### src/rtl/matriz_escalar_seq_if.sv
// ----------------------------------------------------------------------------
// matriz_escalar_seq_if
// Request/operand/result bundle for the scalar-by-matrix sequencer.
//   start, abort          : operation request and cancel
//   data_escalar          : signed 8-bit scalar
//   matriz_a              : N signed 8-bit elements, element k at [8k+7:8k]
//   matriz_resultante     : registered result matrix, same packing
//   busy, done, ovf       : status (busy in LOAD/RUN, done pulse, sticky overflow)
// master drives requests/operands; slave is the sequencer.
// ----------------------------------------------------------------------------
interface matriz_escalar_seq_if #(
    parameter int N = 25
);
    logic             start;
    logic             abort;
    logic [7:0]       data_escalar;
    logic [8*N-1:0]   matriz_a;
    logic [8*N-1:0]   matriz_resultante;
    logic             busy;
    logic             done;
    logic             ovf;

    modport master (
        output start, abort, data_escalar, matriz_a,
        input  matriz_resultante, busy, done, ovf
    );

    modport slave (
        input  start, abort, data_escalar, matriz_a,
        output matriz_resultante, busy, done, ovf
    );
endinterface

### src/rtl/matriz_escalar_seq.sv
// ----------------------------------------------------------------------------
// matriz_escalar_seq
// Multiplies a captured signed 8-bit scalar by N captured signed 8-bit matrix
// elements, one element per cycle through a single shared 8x8 multiplier.
//   clk  : rising-edge clock
//   rst  : synchronous, active-high reset
//   bus  : matriz_escalar_seq_if.slave (start/abort, operands, result, status)
// Build option: define MATRIZ_ESCALAR_SAT_EN to clamp out-of-range products to
// 127/-128; otherwise products wrap to their low 8 bits. ovf is identical in
// both builds.
//
// state | meaning
// IDLE  | waiting for start; operands captured on the accepting edge
// LOAD  | one-cycle settle after capture
// RUN   | element idx multiplied and written each cycle
// DONE  | one-cycle done pulse, then back to IDLE
// ----------------------------------------------------------------------------
module matriz_escalar_seq #(
    parameter int N = 25
) (
    input  logic                  clk,
    input  logic                  rst,
    matriz_escalar_seq_if.slave   bus
);
    localparam int IDX_W = (N > 1) ? $clog2(N) : 1;

    typedef enum logic [1:0] {IDLE, LOAD, RUN, DONE} state_t;

    state_t               state, state_nx;
    logic [IDX_W-1:0]     idx;
    logic signed [7:0]    escalar_q;
    logic [8*N-1:0]       matriz_q;
    logic [8*N-1:0]       res_q;
    logic                 ovf_q;

    logic                 load_en;
    logic                 write_en;
    logic signed [7:0]    elem_a;
    logic signed [15:0]   prod;
    logic                 prod_ovf;
    logic [7:0]           prod_red;

    always_ff @(posedge clk) begin
        if (rst) state <= IDLE;
        else     state <= state_nx;
    end

    // abort outranks the last-element transition to DONE
    always_comb begin
        state_nx = state;
        load_en  = 1'b0;
        write_en = 1'b0;
        case (state)
            IDLE: begin
                if (bus.start) begin
                    state_nx = LOAD;
                    load_en  = 1'b1;
                end
            end
            LOAD: state_nx = bus.abort ? IDLE : RUN;
            RUN: begin
                if (bus.abort) begin
                    state_nx = IDLE;
                end else begin
                    write_en = 1'b1;
                    if (idx == IDX_W'(N - 1)) state_nx = DONE;
                end
            end
            DONE:    state_nx = IDLE;
            default: state_nx = IDLE;
        endcase
    end

    assign elem_a   = matriz_q[{idx, 3'b000} +: 8];
    assign prod     = escalar_q * elem_a;
    assign prod_ovf = (prod > 16'sd127) || (prod < -16'sd128);

`ifdef MATRIZ_ESCALAR_SAT_EN
    assign prod_red = prod_ovf ? (prod[15] ? 8'h80 : 8'h7F) : prod[7:0];
`else
    assign prod_red = prod[7:0];
`endif

    // An aborted RUN cycle writes nothing, so the result holds only finished elements.
    always_ff @(posedge clk) begin
        if (rst) begin
            escalar_q <= '0;
            matriz_q  <= '0;
            idx       <= '0;
            res_q     <= '0;
            ovf_q     <= 1'b0;
        end else begin
            if (load_en) begin
                escalar_q <= bus.data_escalar;
                matriz_q  <= bus.matriz_a;
                idx       <= '0;
                ovf_q     <= 1'b0;
            end
            if (write_en) begin
                res_q[{idx, 3'b000} +: 8] <= prod_red;
                idx                       <= idx + IDX_W'(1);
                if (prod_ovf) ovf_q <= 1'b1;
            end
        end
    end

    assign bus.matriz_resultante = res_q;
    assign bus.ovf               = ovf_q;
    assign bus.busy              = (state == LOAD) || (state == RUN);
    assign bus.done              = (state == DONE);

endmodule

### src/flat_wrapper.sv
// flat-port wrapper written by rule: the top's interface ports become plain ports
module matriz_escalar_seq_flat 
#(
    parameter int N = 25
)
  (clk, rst, bus_start, bus_abort, bus_data_escalar, bus_matriz_a, bus_matriz_resultante, bus_busy, bus_done, bus_ovf);
  matriz_escalar_seq_if #(.N(N)) bus_i ();
  input  logic clk;
  input  logic rst;
  input wire logic [$bits(bus_i.start)-1:0] bus_start;
  input wire logic [$bits(bus_i.abort)-1:0] bus_abort;
  input wire logic [$bits(bus_i.data_escalar)-1:0] bus_data_escalar;
  input wire logic [$bits(bus_i.matriz_a)-1:0] bus_matriz_a;
  output wire logic [$bits(bus_i.matriz_resultante)-1:0] bus_matriz_resultante;
  output wire logic [$bits(bus_i.busy)-1:0] bus_busy;
  output wire logic [$bits(bus_i.done)-1:0] bus_done;
  output wire logic [$bits(bus_i.ovf)-1:0] bus_ovf;
  assign bus_i.start = bus_start;
  assign bus_i.abort = bus_abort;
  assign bus_i.data_escalar = bus_data_escalar;
  assign bus_i.matriz_a = bus_matriz_a;
  assign bus_matriz_resultante = bus_i.matriz_resultante;
  assign bus_busy = bus_i.busy;
  assign bus_done = bus_i.done;
  assign bus_ovf = bus_i.ovf;
  matriz_escalar_seq #(.N(N)) u_core (.clk(clk), .rst(rst), .bus(bus_i));
endmodule
### config.mk
export PLATFORM = ihp-sg13g2
export DESIGN_NAME = matriz_escalar_seq_flat
export DESIGN_NICKNAME = d
export VERILOG_FILES = /design/src/rtl/matriz_escalar_seq_if.sv /design/src/rtl/matriz_escalar_seq.sv /design/src/flat_wrapper.sv
export SDC_FILE = /design/constraint.sdc
export NUM_CORES = 1
export LEC_CHECK = 0
export CAP_MARGIN = 20
export CORE_UTILIZATION = 35
export DETAILED_ROUTE_END_ITERATION = 8
export DONT_BUFFER_PORTS = 1
export PLACE_DENSITY = 0.58
export SLEW_MARGIN = 5
export SYNTH_ARGS = -nofsm -noshare
export SYNTH_HDL_FRONTEND = slang
export SYNTH_SLANG_ARGS = --single-unit
### constraint.sdc
create_clock -name clk -period 4.6 [get_ports clk]
set_input_delay 0.46 -clock clk [delete_from_list [all_inputs] [get_ports clk]]
set_output_delay 0.46 -clock clk [all_outputs]
set_load 0.02 [all_outputs]
== Word level (Yosys, flattened, before mapping) ==
Cells that the tools add are included.
Storage, ports and cells
  output and inout bits: 203
  register bits after elaboration: 416
  logic and storage cells: 40
  input port bits: 212
Cells by class
  shift operators: 3
  equality and inequality tests: 6
  mux-type cells: 15
  multipliers: 1
  $add $sub $neg: 2
  $lt $le $gt $ge: 2
  reduce and logical (&&, ||, !) cells: 5
Operator list (number)
  200-bit bitwise mux: 1
  8-bit by 10-bit variable shift with 200-bit output (first input constant): 1
  200-bit by 9-bit variable part select with 8-bit output: 1
  8-bit by 10-bit variable part select with 200-bit output: 1
  16-bit by 8-bit > comparator with 1-bit output (second input constant): 1
  16-bit by 8-bit < comparator with 1-bit output (second input constant): 1
  8-bit by 8-bit multiplier with 16-bit output: 1
  5-bit 2-to-1 mux: 2
  8-bit negation with 10-bit output: 1
  2-bit 2-to-1 mux: 4
  2-bit case mux with 4 select lines: 1
  1-bit 2-to-1 mux: 7
  5-bit by 1-bit adder with 5-bit output (second input constant): 1
  5-bit equality test (second input constant): 1
  2-bit equality test (second input constant): 2
  3-bit by 2-bit != test with 1-bit output (second input constant): 1
  2-bit by 1-bit equality test with 1-bit output (second input constant): 1
  2-bit zero test: 1
  1-bit logical OR: 2
  2-bit != test (second input constant): 1
  2-bit AND reduction: 1
  2-bit nonzero test: 1

== Depth between registers and ports, before layout ==
Gate-level depths: netlist (run 1).
  depth in word-level cells: 6
  gate-level depth with buffers: 30
  mapped depth without buffers: 20

== Least setup slack after synthesis (run 1) ==
Ideal clock, no wire load.
  path kind: register to register
  start: register u_core.idx[1]
  end: register u_core.ovf_q (netlist: u_core.bus.ovf)
  period minus slack after synthesis: 3425 ps
  setup time: 138 ps
  arrival: 3287 ps
  required time: 4462 ps
  buffers on the path: 9
  setup slack: 1175 ps
  cell stages (with the launch flop): 30
  cell sequence: dfrbpq_1 > buf_16 > buf_16 > buf_8 > mux2_1 > mux4_1 > and2_1 > or3_1 > buf_4 > nor3_1 > a221oi_1 > or3_1 > buf_2 > and4_1 > buf_2 > or3_1 > and2_1 > buf_8 > a221oi_1 > nand3b_1 > a221oi_1 > o21ai_1 > nand4_1 > nand4_1 > buf_4 > o21ai_1 > buf_2 > a221oi_1 > nor4_2 > a221oi_1
On the way
  word-level cells in the longest chain between the ends: 6
  elaborated cells on any way between the ends: 7
  those cells by class: mul: 1; order compare: 2; shift: 1; mux: 2; reduce/logical: 1
RTL lines
  from (decl): RTL line matriz_escalar_seq.sv:30  | logic [IDX_W-1:0] idx;
  from (signal assigned): RTL line matriz_escalar_seq.sv:101  | idx <= idx + IDX_W'(1);
  200-bit by 9-bit variable part select with 8-bit output *: RTL line matriz_escalar_seq.sv:74  | assign elem_a = matriz_q[{idx, 3'b000} +: 8];
  8-bit by 8-bit multiplier with 16-bit output *: RTL line matriz_escalar_seq.sv:75  | assign prod = escalar_q * elem_a;
  16-bit by 8-bit > comparator with 1-bit output / 16-bit by 8-bit < comparator with 1-bit output (equally long branches): RTL line matriz_escalar_seq.sv:76  | assign prod_ovf = (prod > 16'sd127) || (prod < -16'sd128);
  1-bit logical OR *: RTL line matriz_escalar_seq.sv:76
  1-bit 2-to-1 mux *: RTL line matriz_escalar_seq.sv:102  | if (prod_ovf) ovf_q <= 1'b1;
  1-bit 2-to-1 mux *: RTL line matriz_escalar_seq.sv:99  | if (write_en) begin
  to (signal assigned): RTL line matriz_escalar_seq.sv:91  | ovf_q <= 1'b0;
  to (signal assigned): RTL line matriz_escalar_seq.sv:97  | ovf_q <= 1'b0;
  to (signal assigned): RTL line matriz_escalar_seq.sv:102
  to (decl): RTL line matriz_escalar_seq.sv:34  | logic ovf_q;
Every way passes the cells marked *; elsewhere a longest branch is shown, timed or not.
A chain may end at the register's enable or synchronous reset.

== Worst setup path after layout (run 1) ==
  start: register u_core.idx[0]
  end: register u_core.ovf_q (netlist: u_core.bus.ovf)
The elaborated chain is that of the path after synthesis.

==> flow_metrics.py, run 1 <==
metrics = {
    "timing": {
        "tns_ps": 0,
        "maxSlewHeadroom": 0.728,
        "max_freq_ghz": 0.237,
        "drv_fanout": 0,
        "finalClockSkew_ps": 9.34,
        "period_share": 0.916,
        "finalCriticalPeriod_ps": 4210,
        "slew_viol_final": 0,
        "whs_ps": 269,
        "finalSetupViolCount": 0,
        "worstMarginPinSlew_ps": 681,
        "rsz0062_at_grt": "no",
        "finalHoldViolations": 0,
    },
    "routing": {
        "vias": 18900,
        "routed_via_density": 5.97,
        "routed_wl_um": 106000,
        "drtIter0Drc": 1092,
        "detail_route.wl_per_cell_um": 33.4,
        "drc": 0,
        "ant_nets": 0,
        "first_pass_iters": 5,
    },
    "flow_run": {
        "max-cap-violations": 0,
    },
    "floorplanning": {
        "io_pins": 415,
        "tapCellCount": 0,
        "row_count": 91,
        "die-width_um": 384,
        "die_area_sq_um": 148000,
        "initial_core_util": 0.356,
        "core_area_sq_um": 120000,
        "die_h_um": 384,
    },
    "pwr": {
        "peakVddDrop_mv": 6.43,
        "leakage_nw": 4690,
        "p_per_area_nw_per_um2": 183,
    },
    "worst_hold_path": {
        "worstHoldPathType": "in2reg",
        "hp-start": "bus_matriz_a[53]",
    },
    "synthesis": {
        "synth_area_per_cell_sq_um": 15.4,
        "yosysSeqAreaShare": 0.478,
        "ys.flop_type": "dfrbpq_1",
        "synth_seq_cells": 416,
        "yosysWarnings": 1,
        "syn_area_sq_um": 42700,
        "yosysUniqueCellTypes": 39,
        "syn_inst": 2766,
    },
    "critical_path": {
        "crit_type": "reg2reg",
        "cp_max_fo": 8,
        "critPathLaunch": "u_core.idx[0]",
        "worstPathRequired_ps": 4760,
        "cp-start-kind": "flip-flop",
        "cp.arrival_ps": 4370,
        "timing.rr.start": "u_core.idx[0]",
        "critPathCaptureType": "flip-flop",
    },
    "grt": {
        "grt_pass1_vias": 19300,
        "grt_max_degree": 418,
        "grt-ovfl-total": 0,
        "grt_pass1_wl_um": 152000,
        "grt_antenna_before_repair": 0,
        "grtUsageTotal": 0.0909,
    },
    "clocking": {
        "insertion_delay_ps": 300,
        "root_buffer": "buf_16",
        "numCtsBuffers": 61,
        "clockBufferDepth": 3,
        "cts_tree": "built",
        "cts.sinks": 416,
        "clkTransAtPathRegs_ps": 30,
        "ctsHtreeMaxLevel": 3,
        "cts-hold-fix-buffers": 0,
    },
    "placement": {
        "place_area_sq_um": 44500,
        "hpwl_um": 83700,
        "place.port_buffers": 0,
        "gp_congestion": 0.567,
    },
    "finish": {
        "final_area_sq_um": 47600,
        "area_delta_synth_final_pct": 11.4,
        "diodes": 0,
        "fin_nets": 3376,
        "post-route-util": 0.397,
        "n_fill_cell": 7559,
        "layout-drive-gt1-share": 0.0341,
    },
    "run_status": {
        "outcome": "finished clean",
    },
}
-- through the flow --
| step | total power [W] | std cells | worst slack (ps) |
|---|---|---|---|
| floorplan | 0.00549 | 3181 | 1170 |
| global placement | 0.00560 | 3092 | 288 |
| detailed placement | 0.00560 | 3092 | 195 |
| CTS | 0.00875 | 3157 | 191 |
| global route | 0.00896 | 3166 | 24.2 |
| finish | 0.00872 | 3166 | 385 |
-- power by group --
group,internal [W],switching [W],total (W)
Combinational,0.000167,0.000314,0.000482
Sequential,0.00503,0.0000444,0.00508
Clock,0.00205,0.00111,0.00316
Total,0.00725,0.00146,0.00872
-- cells in the mapped netlist, drive strengths merged (2+ instances only) --
library cell / number / area [sq um]
a21o: 23 / 292
a21oi: 452 / 4140
a221oi: 19 / 276
a22oi: 13 / 141
and2: 30 / 272
and3: 9 / 114
and4: 3 / 43.5
buf: 278 / 2630
dfrbpq: 416 / 20400
inv: 31 / 172
mux2: 92 / 1670
mux4: 31 / 1180
nand2: 781 / 5670
nand2b: 25 / 227
nand3: 52 / 472
nand3b: 7 / 88.9
nand4: 15 / 163
nor2: 199 / 1460
nor2b: 40 / 363
nor3: 33 / 314
nor4: 13 / 174
o21ai: 77 / 699
or2: 18 / 163
or3: 6 / 76.2
or4: 2 / 29.0
xnor2: 80 / 1160
xor2: 20 / 290
-- worst paths after layout --
path                                             to  cells after the start  slack (ps)
worst max-delay path                 u_core.bus.ovf                     26         390
worst min-delay path            u_core.matriz_q[53]                      2         270
worst max register to register       u_core.bus.ovf                     26         390
worst min register to register  u_core.matriz_q[36]                      2         290
-- sequential cells by signal (all words and copies together), names as in the netlist --
signal                        flops
u_core.bus.matriz_resultante    200
u_core.matriz_q                 200
u_core.escalar_q                  8
u_core.idx                        5
u_core.state                      2
u_core.bus.ovf                    1
-- final cells by class --
cell class	instances	area [sq um]	share of cell area
Timing Repair Buffer	198	1540	0.0325
Inverter	31	172	0.00362
Sequential cell	416	20400	0.429
Clock buffer	65	2950	0.0620
Multi-Input combinational cell	2040	19500	0.410
Tie cell	416	3020	0.0635
-- layout by cell type (no fill, tap or decap), types with 7 or more instances in the layout --
master	count
and3_1	7
nand4_1	15
nand3b_1	7
nand2b_1	25
xnor2_1	80
nor4_1	10
xor2_1	20
buf_16	65
nand2_1	780
a22oi_1	13
mux4_1	31
and2_1	30
nor3_1	30
nand3_1	52
buf_2	15
tiehi	416
a21oi_1	445
inv_1	29
a21o_1	23
a221oi_1	19
nor2b_1	40
mux2_1	92
dfrbpq_1	416
nor2_1	195
o21ai_1	77
buf_1	177
a21oi_2	7
or2_1	18
-- per-layer routing --
metal / GRT usage / up-vias / routed length, um
Metal2: 0.209 / 8733 / 52900
Metal5: 0 / - / 49
Metal3: 0.158 / 284 / 51000
Metal4: 0.000538 / 2 / 1830
Metal1: - / 9886 / -
-- timing repair --
action / CTS / global route
endpoints found under the setup margin: 0 / 20
resized for setup: 0 / 1
setup buffers: 0 / 9
-- worst max-delay path: stages, from the launching register on --
cell and delay [ps]:
dfrbpq_1 330, buf_4 240, buf_2 200, mux4_1 270
nand4_1 60, nand4_1 200, or2_1 260, buf_2 160
buf_1 100, and2_1 80, a221oi_1 160, o21ai_1 90
xnor2_1 160, nand3_1 120, a21oi_1 190, xor2_1 170
xnor2_1 170, a21oi_1 110, o21ai_1 100, nand4_1 80
nand4_1 110, buf_2 120, o21ai_1 180, buf_1 120
o21ai_1 50, a21o_1 110, a221oi_1 120
-- cell families after synthesis --
kind of cell | synth area share
simple gates | 0.226
compound gates | 0.130
flops | 0.478
buf+inv | 0.0656
mux | 0.0668
xor+xnor | 0.0340
other cells | 0.000170
Note: power is estimated with default switching activity, not from simulation.
==> run 2: changes to the inputs <==
--- a/config.mk
+++ b/config.mk
@@ -5,11 +5,10 @@
 export SDC_FILE = /design/constraint.sdc
 export NUM_CORES = 1
 export LEC_CHECK = 0
-export CAP_MARGIN = 20
-export CORE_UTILIZATION = 35
+export CORE_UTILIZATION = 40
 export DETAILED_ROUTE_END_ITERATION = 8
 export DONT_BUFFER_PORTS = 1
-export PLACE_DENSITY = 0.58
+export PLACE_DENSITY = 0.64
 export SLEW_MARGIN = 5
 export SYNTH_ARGS = -nofsm -noshare
 export SYNTH_HDL_FRONTEND = slang
==> run 2 against run 1 <==
Sequential cell count stayed put. Highest routed layer unchanged. Utilization is 5.1 points higher. Count of clock-buffer cells in the layout stayed put. Global-route usage is 0.94 points higher. Non-clock buffer count is 2 lower. Cell count hardly changed. Routed wire length is 2.2% lower. Register-to-register slack worse by 50 ps. Critical path depth is 1 lower. Sequential power hardly changed. Die area is 11% lower. Hold slack better by 6.0 ps.
==> flow_metrics.py, run 2 (synthesis results as in run 1) <==
metrics = {
    "timing": {
        "period_share": 0.927,
        "finalCriticalPeriod_ps": 4270,
        "maxSlewHeadroom": 0.593,
        "tns_ps": 0,
        "finalHoldViolations": 0,
        "drv_fanout": 0,
        "slew_viol_final": 0,
        "finalSetupViolCount": 0,
        "max_freq_ghz": 0.234,
        "finalClockSkew_ps": 9.43,
        "worstMarginPinSlew_ps": 1020,
        "rsz0062_at_grt": "no",
    },
    "pwr": {
        "p_sw_w": 0.00146,
        "power_frac_seq": 0.582,
        "p_per_area_nw_per_um2": 184,
        "peakVddDrop_mv": 3.34,
        "combinationalPowerShare": 0.056,
        "leakage_nw": 3850,
        "p_int_w": 0.00726,
        "power.total_w": 0.00872,
        "swShare": 0.167,
        "p_clk_frac": 0.362,
    },
    "grt": {
        "grt-ovfl-total": 0,
        "grt_pass1_wl_um": 149000,
        "grt_antenna_before_repair": 0,
        "grt_pass1_vias": 19300,
        "grt_use_metal4": 0,
        "grt_max_degree": 418,
        "grtUsagemetal3": 0.188,
        "grt-busiest-layer": "Metal2",
        "grtUsageTotal": 0.100,
        "use_metal2": 0.215,
    },
    "routing": {
        "first_pass_iters": 5,
        "detail_route.wl_per_cell_um": 32.7,
        "routed_wl_um": 103000,
        "wl_metal4_um": 2100,
        "routed_via_density": 5.99,
        "drtIter0Drc": 917,
        "wl_metal3_um": 54100,
        "ant_nets": 0,
        "vias": 19000,
        "drt-metal2-wl_um": 47300,
        "drc": 0,
    },
    "finish": {
        "area_delta_synth_final_pct": 11.2,
        "layout_common_cells": "nand2_1, a21oi_1, dfrbpq_1, tiehi, nor2_1",
        "final_common_cell": "nand2_1",
        "fin_nets": 3374,
        "n_fill_cell": 6344,
        "layout-drive-gt1-share": 0.0307,
        "multi_input_area_sq_um": 19500,
        "diodes": 0,
        "ff_latch_area_sq_um": 20400,
    },
    "clocking": {
        "cts-hold-fix-buffers": 0,
        "cts_tree": "built",
        "root_buffer": "buf_16",
        "ctsHtreeMaxLevel": 3,
        "clockBufferDepth": 3,
        "cts.sinks": 416,
        "numCtsBuffers": 61,
        "insertion_delay_ps": 300,
        "clkTransAtPathRegs_ps": 30,
    },
    "critical_path": {
        "crit_type": "reg2reg",
        "cp_max_fo": 8,
        "worstPathRequired_ps": 4750,
        "crit_buf_inv": 5,
        "slowest_stage": "a221oi_1",
        "slowest_delay_ps": 270,
        "cp-start-kind": "flip-flop",
        "critPathCaptureType": "flip-flop",
        "cp.arrival_ps": 4410,
        "cp_top_family": "compound AO/OA/AOI/OAI gates",
    },
    "floorplanning": {
        "tapCellCount": 0,
        "die_area_sq_um": 131000,
        "die-width_um": 362,
        "row_count": 86,
        "core_area_sq_um": 106000,
        "io_pins": 415,
        "initial_core_util": 0.403,
        "die_h_um": 362,
    },
    "worst_hold_path": {
        "worstHoldPathType": "in2reg",
    },
    "run_status": {
        "outcome": "finished clean",
    },
    "placement": {
        "hpwl_um": 82200,
        "place.port_buffers": 0,
        "gp_congestion": 0.598,
    },
    "flow_run": {
        "max-cap-violations": 0,
    },
}
run 2: per-stage QoR:
stage | hold slack, ps | setup WS, ps | std cells | utilization | area [sq um]
final | 275 | 334 | 3164 | 0.448 | 47400
after global routing | 218 | 3.49 | 3164 | 0.448 | 47400
after CTS | 219 | 233 | 3158 | 0.447 | 47400
after detailed placement | 290 | 230 | 3093 | 0.420 | 44500
after global placement | 286 | 333 | 3092 | 0.419 | 44400
after floorplan | 277 | 1170 | 3181 | - | 45700
run 2: worst paths after layout:
check,start,to,slack [ps],depth (start not counted)
setup / recovery,u_core.idx[1],u_core.bus.ovf,330,25
hold / removal,bus_matriz_a[164],u_core.matriz_q[164],270,2
setup reg to reg,u_core.idx[1],u_core.bus.ovf,330,25
hold reg to reg,u_core.matriz_q[8],u_core.matriz_q[8],300,2
run 2: cell type report:
type                            count  share of cell area
Sequential cell                   416               0.430
Multi-Input combinational cell   2040               0.411
Tie cell                          416              0.0636
Clock buffer                       65              0.0621
Timing Repair Buffer              196              0.0305
Inverter                           31             0.00363
run 2: timing repair:
item,CTS,global route
endpoints found under the setup margin,0,1
setup buffers,0,6
gates resized for setup,0,1
run 2: power by group through the flow:
stage / clock [W] / combinational, W / sequential [W]
CTS: 0.00316 / 0.000480 / 0.00508
global placement: 0 / 0.000475 / 0.00511
global route: 0.00329 / 0.000550 / 0.00508
detailed placement: 0 / 0.000479 / 0.00511
finish: 0.00316 / 0.000486 / 0.00508
floorplan: 0 / 0.000393 / 0.00510
run 2: per-layer routing:
metal / share of wire / vias to the layer above
Metal3: 0.52 / 342
Metal1: - / 9895
Metal5: 0.000048 / -
Metal4: 0.020 / 3
Metal2: 0.46 / 8717
run 2: worst reg2reg max path: stages (launching register included):
cell and delay, ps:
dfrbpq_1 240, buf_2 170, buf_1 240, buf_1 220, mux4_1 160, nand2_1 70, a21oi_1 180, or3_1 190
buf_1 160, buf_1 170, nor3_1 60, o21ai_1 110, nand3_1 160, mux2_1 180, o21ai_1 70, a22oi_1 120
a221oi_1 100, nand3b_1 170, a221oi_1 270, a21oi_1 170, nand4_1 80, nand4_1 190, o21ai_1 220, a221oi_1 160
a21o_1 160, a221oi_1 140
==> run 3: changes to the inputs <==
==> constraint.sdc (replaced) <==
create_clock -name clk -period 5.22 [get_ports clk]
set_input_delay 0.522 -clock clk [delete_from_list [all_inputs] [get_ports clk]]
set_output_delay 0.522 -clock clk [all_outputs]
set_load 0.02 [all_outputs]
==> run 3 against run 2 <==
Die area unchanged. Register-to-register slack gained 290 ps. Sequential power decreased by 12%. Hold slack better by 21 ps. Sequential share of layout area rose by 0.13 points. Largest power group unchanged. Highest routed layer unchanged.
==> flow_metrics.py, run 3 (synthesis results as in run 1) <==
metrics = {
    "run_status": {
        "outcome": "finished clean",
    },
    "critical_path": {
        "critPathLaunch": "u_core.idx[0]",
        "critPathCaptureType": "flip-flop",
        "worstPathRequired_ps": 5370,
        "cp.arrival_ps": 4750,
        "cp-start-kind": "flip-flop",
        "crit_type": "reg2reg",
        "cp_max_fo": 7,
        "timing.rr.start": "u_core.idx[0]",
    },
    "clocking": {
        "clkTransAtPathRegs_ps": 30,
        "cts_tree": "built",
        "numCtsBuffers": 61,
        "insertion_delay_ps": 300,
        "root_buffer": "buf_16",
        "cts_setup_buffers": 0,
        "clockBufferDepth": 3,
        "cts-resized-gates": 0,
        "cts-hold-fix-buffers": 0,
        "ctsHtreeMaxLevel": 3,
        "cts.sinks": 416,
    },
    "finish": {
        "layout_common_cells": "nand2_1, a21oi_1, dfrbpq_1, tiehi, nor2_1",
        "n_fill_cell": 6364,
        "area_delta_synth_final_pct": 10.9,
        "diodes": 0,
        "layout-drive-gt1-share": 0.0296,
        "fin_nets": 3357,
        "multi_input_area_sq_um": 19500,
        "ff_latch_area_sq_um": 20400,
        "final_common_cell": "nand2_1",
    },
    "timing": {
        "tns_ps": 0,
        "finalCriticalPeriod_ps": 4590,
        "whs_ps": 295,
        "worstMarginPinSlew_ps": 676,
        "rsz0062_at_grt": "no",
        "max_freq_ghz": 0.218,
        "finalSetupViolCount": 0,
        "maxSlewHeadroom": 0.730,
        "period_share": 0.880,
        "postLayoutSetupSlackWorst_ps": 628,
        "finalClockSkew_ps": 11.8,
        "finalHoldViolations": 0,
        "drv_fanout": 0,
        "slew_viol_final": 0,
    },
    "pwr": {
        "peakVddDrop_mv": 2.47,
        "p_per_area_nw_per_um2": 162,
        "leakage_nw": 3860,
    },
    "placement": {
        "hpwl_um": 82100,
        "gp_congestion": 0.599,
        "pre_cts_ws_ps": 691,
        "place.port_buffers": 0,
    },
    "floorplanning": {
        "core_area_sq_um": 106000,
        "die_area_sq_um": 131000,
        "die_h_um": 362,
        "tapCellCount": 0,
        "initial_core_util": 0.403,
        "die-width_um": 362,
        "row_count": 86,
        "io_pins": 415,
    },
    "routing": {
        "drtIter0Drc": 1041,
        "vias": 18800,
        "drc": 0,
        "routed_wl_um": 103000,
        "ant_nets": 0,
        "routed_via_density": 5.98,
        "detail_route.wl_per_cell_um": 32.9,
        "first_pass_iters": 5,
    },
    "grt": {
        "grt_max_degree": 418,
        "grt_antenna_before_repair": 0,
        "grt_pass1_wl_um": 150000,
        "grt_pass1_vias": 19200,
        "grtUsageTotal": 0.101,
        "grt-ovfl-total": 0,
    },
    "worst_hold_path": {
        "hp-start": "u_core.matriz_q[12]",
        "worstHoldPathType": "reg2reg",
    },
    "flow_run": {
        "max-cap-violations": 0,
    },
}
-- run 3: path summary, 6_finish.rpt --
check | to | slack (ps) | depth (start not counted)
hold reg to reg | u_core.matriz_q[12] | 300 | 2
setup / recovery | u_core.bus.ovf | 630 | 22
setup reg to reg | u_core.bus.ovf | 630 | 22
hold / removal | u_core.matriz_q[12] | 300 | 2
-- run 3: stage by stage --
| step | total power, W | utilization | cell area (sq um) | instances |
|---|---|---|---|---|
| after floorplan | 0.00484 | - | 45700 | 3181 |
| after global placement | 0.00492 | 0.419 | 44400 | 3082 |
| after detailed placement | 0.00493 | 0.419 | 44400 | 3082 |
| after CTS | 0.00768 | 0.447 | 47300 | 3147 |
| after global routing | 0.00786 | 0.447 | 47300 | 3147 |
| final | 0.00767 | 0.447 | 47300 | 3147 |
-- run 3: routing by layer --
metal | track usage | vias up | wire [um]
Metal5 | 0 | - | 71
Metal4 | 0.000226 | 4 | 1960
Metal1 | - | 9856 | -
Metal3 | 0.192 | 341 | 54700
Metal2 | 0.211 | 8615 | 46600
-- run 3: where the power goes --
part / total (W) / internal, W / switching (W)
registers: 0.00447 / 0.00444 / 0.0000372
logic: 0.000421 / 0.000144 / 0.000276
clock network: 0.00277 / 0.00181 / 0.000963
-- run 3: cell type report --
class                      instances  area share
sequential                       416       0.431
inverter                          31     0.00364
clock buffer                      65      0.0623
multi-input combinational       2040       0.412
tie                              416      0.0638
timing repair buffer             179      0.0277
-- run 3: worst max-delay path, stage by stage (launching register included) --
cell and delay [ps]:
dfrbpq_1 270, buf_1 270, buf_1 300, mux4_1 300, mux2_1 130, nand2_1 50
nand3_1 370, nand3_1 170, a221oi_1 130, or3_1 180, a22oi_1 140, or3_1 140
and2_1 110, a221oi_1 140, nand3b_1 180, a221oi_1 280, a21oi_1 190, nand4_1 80
nand4_1 260, o21ai_1 300, a221oi_1 170, a21o_1 150, a221oi_1 130
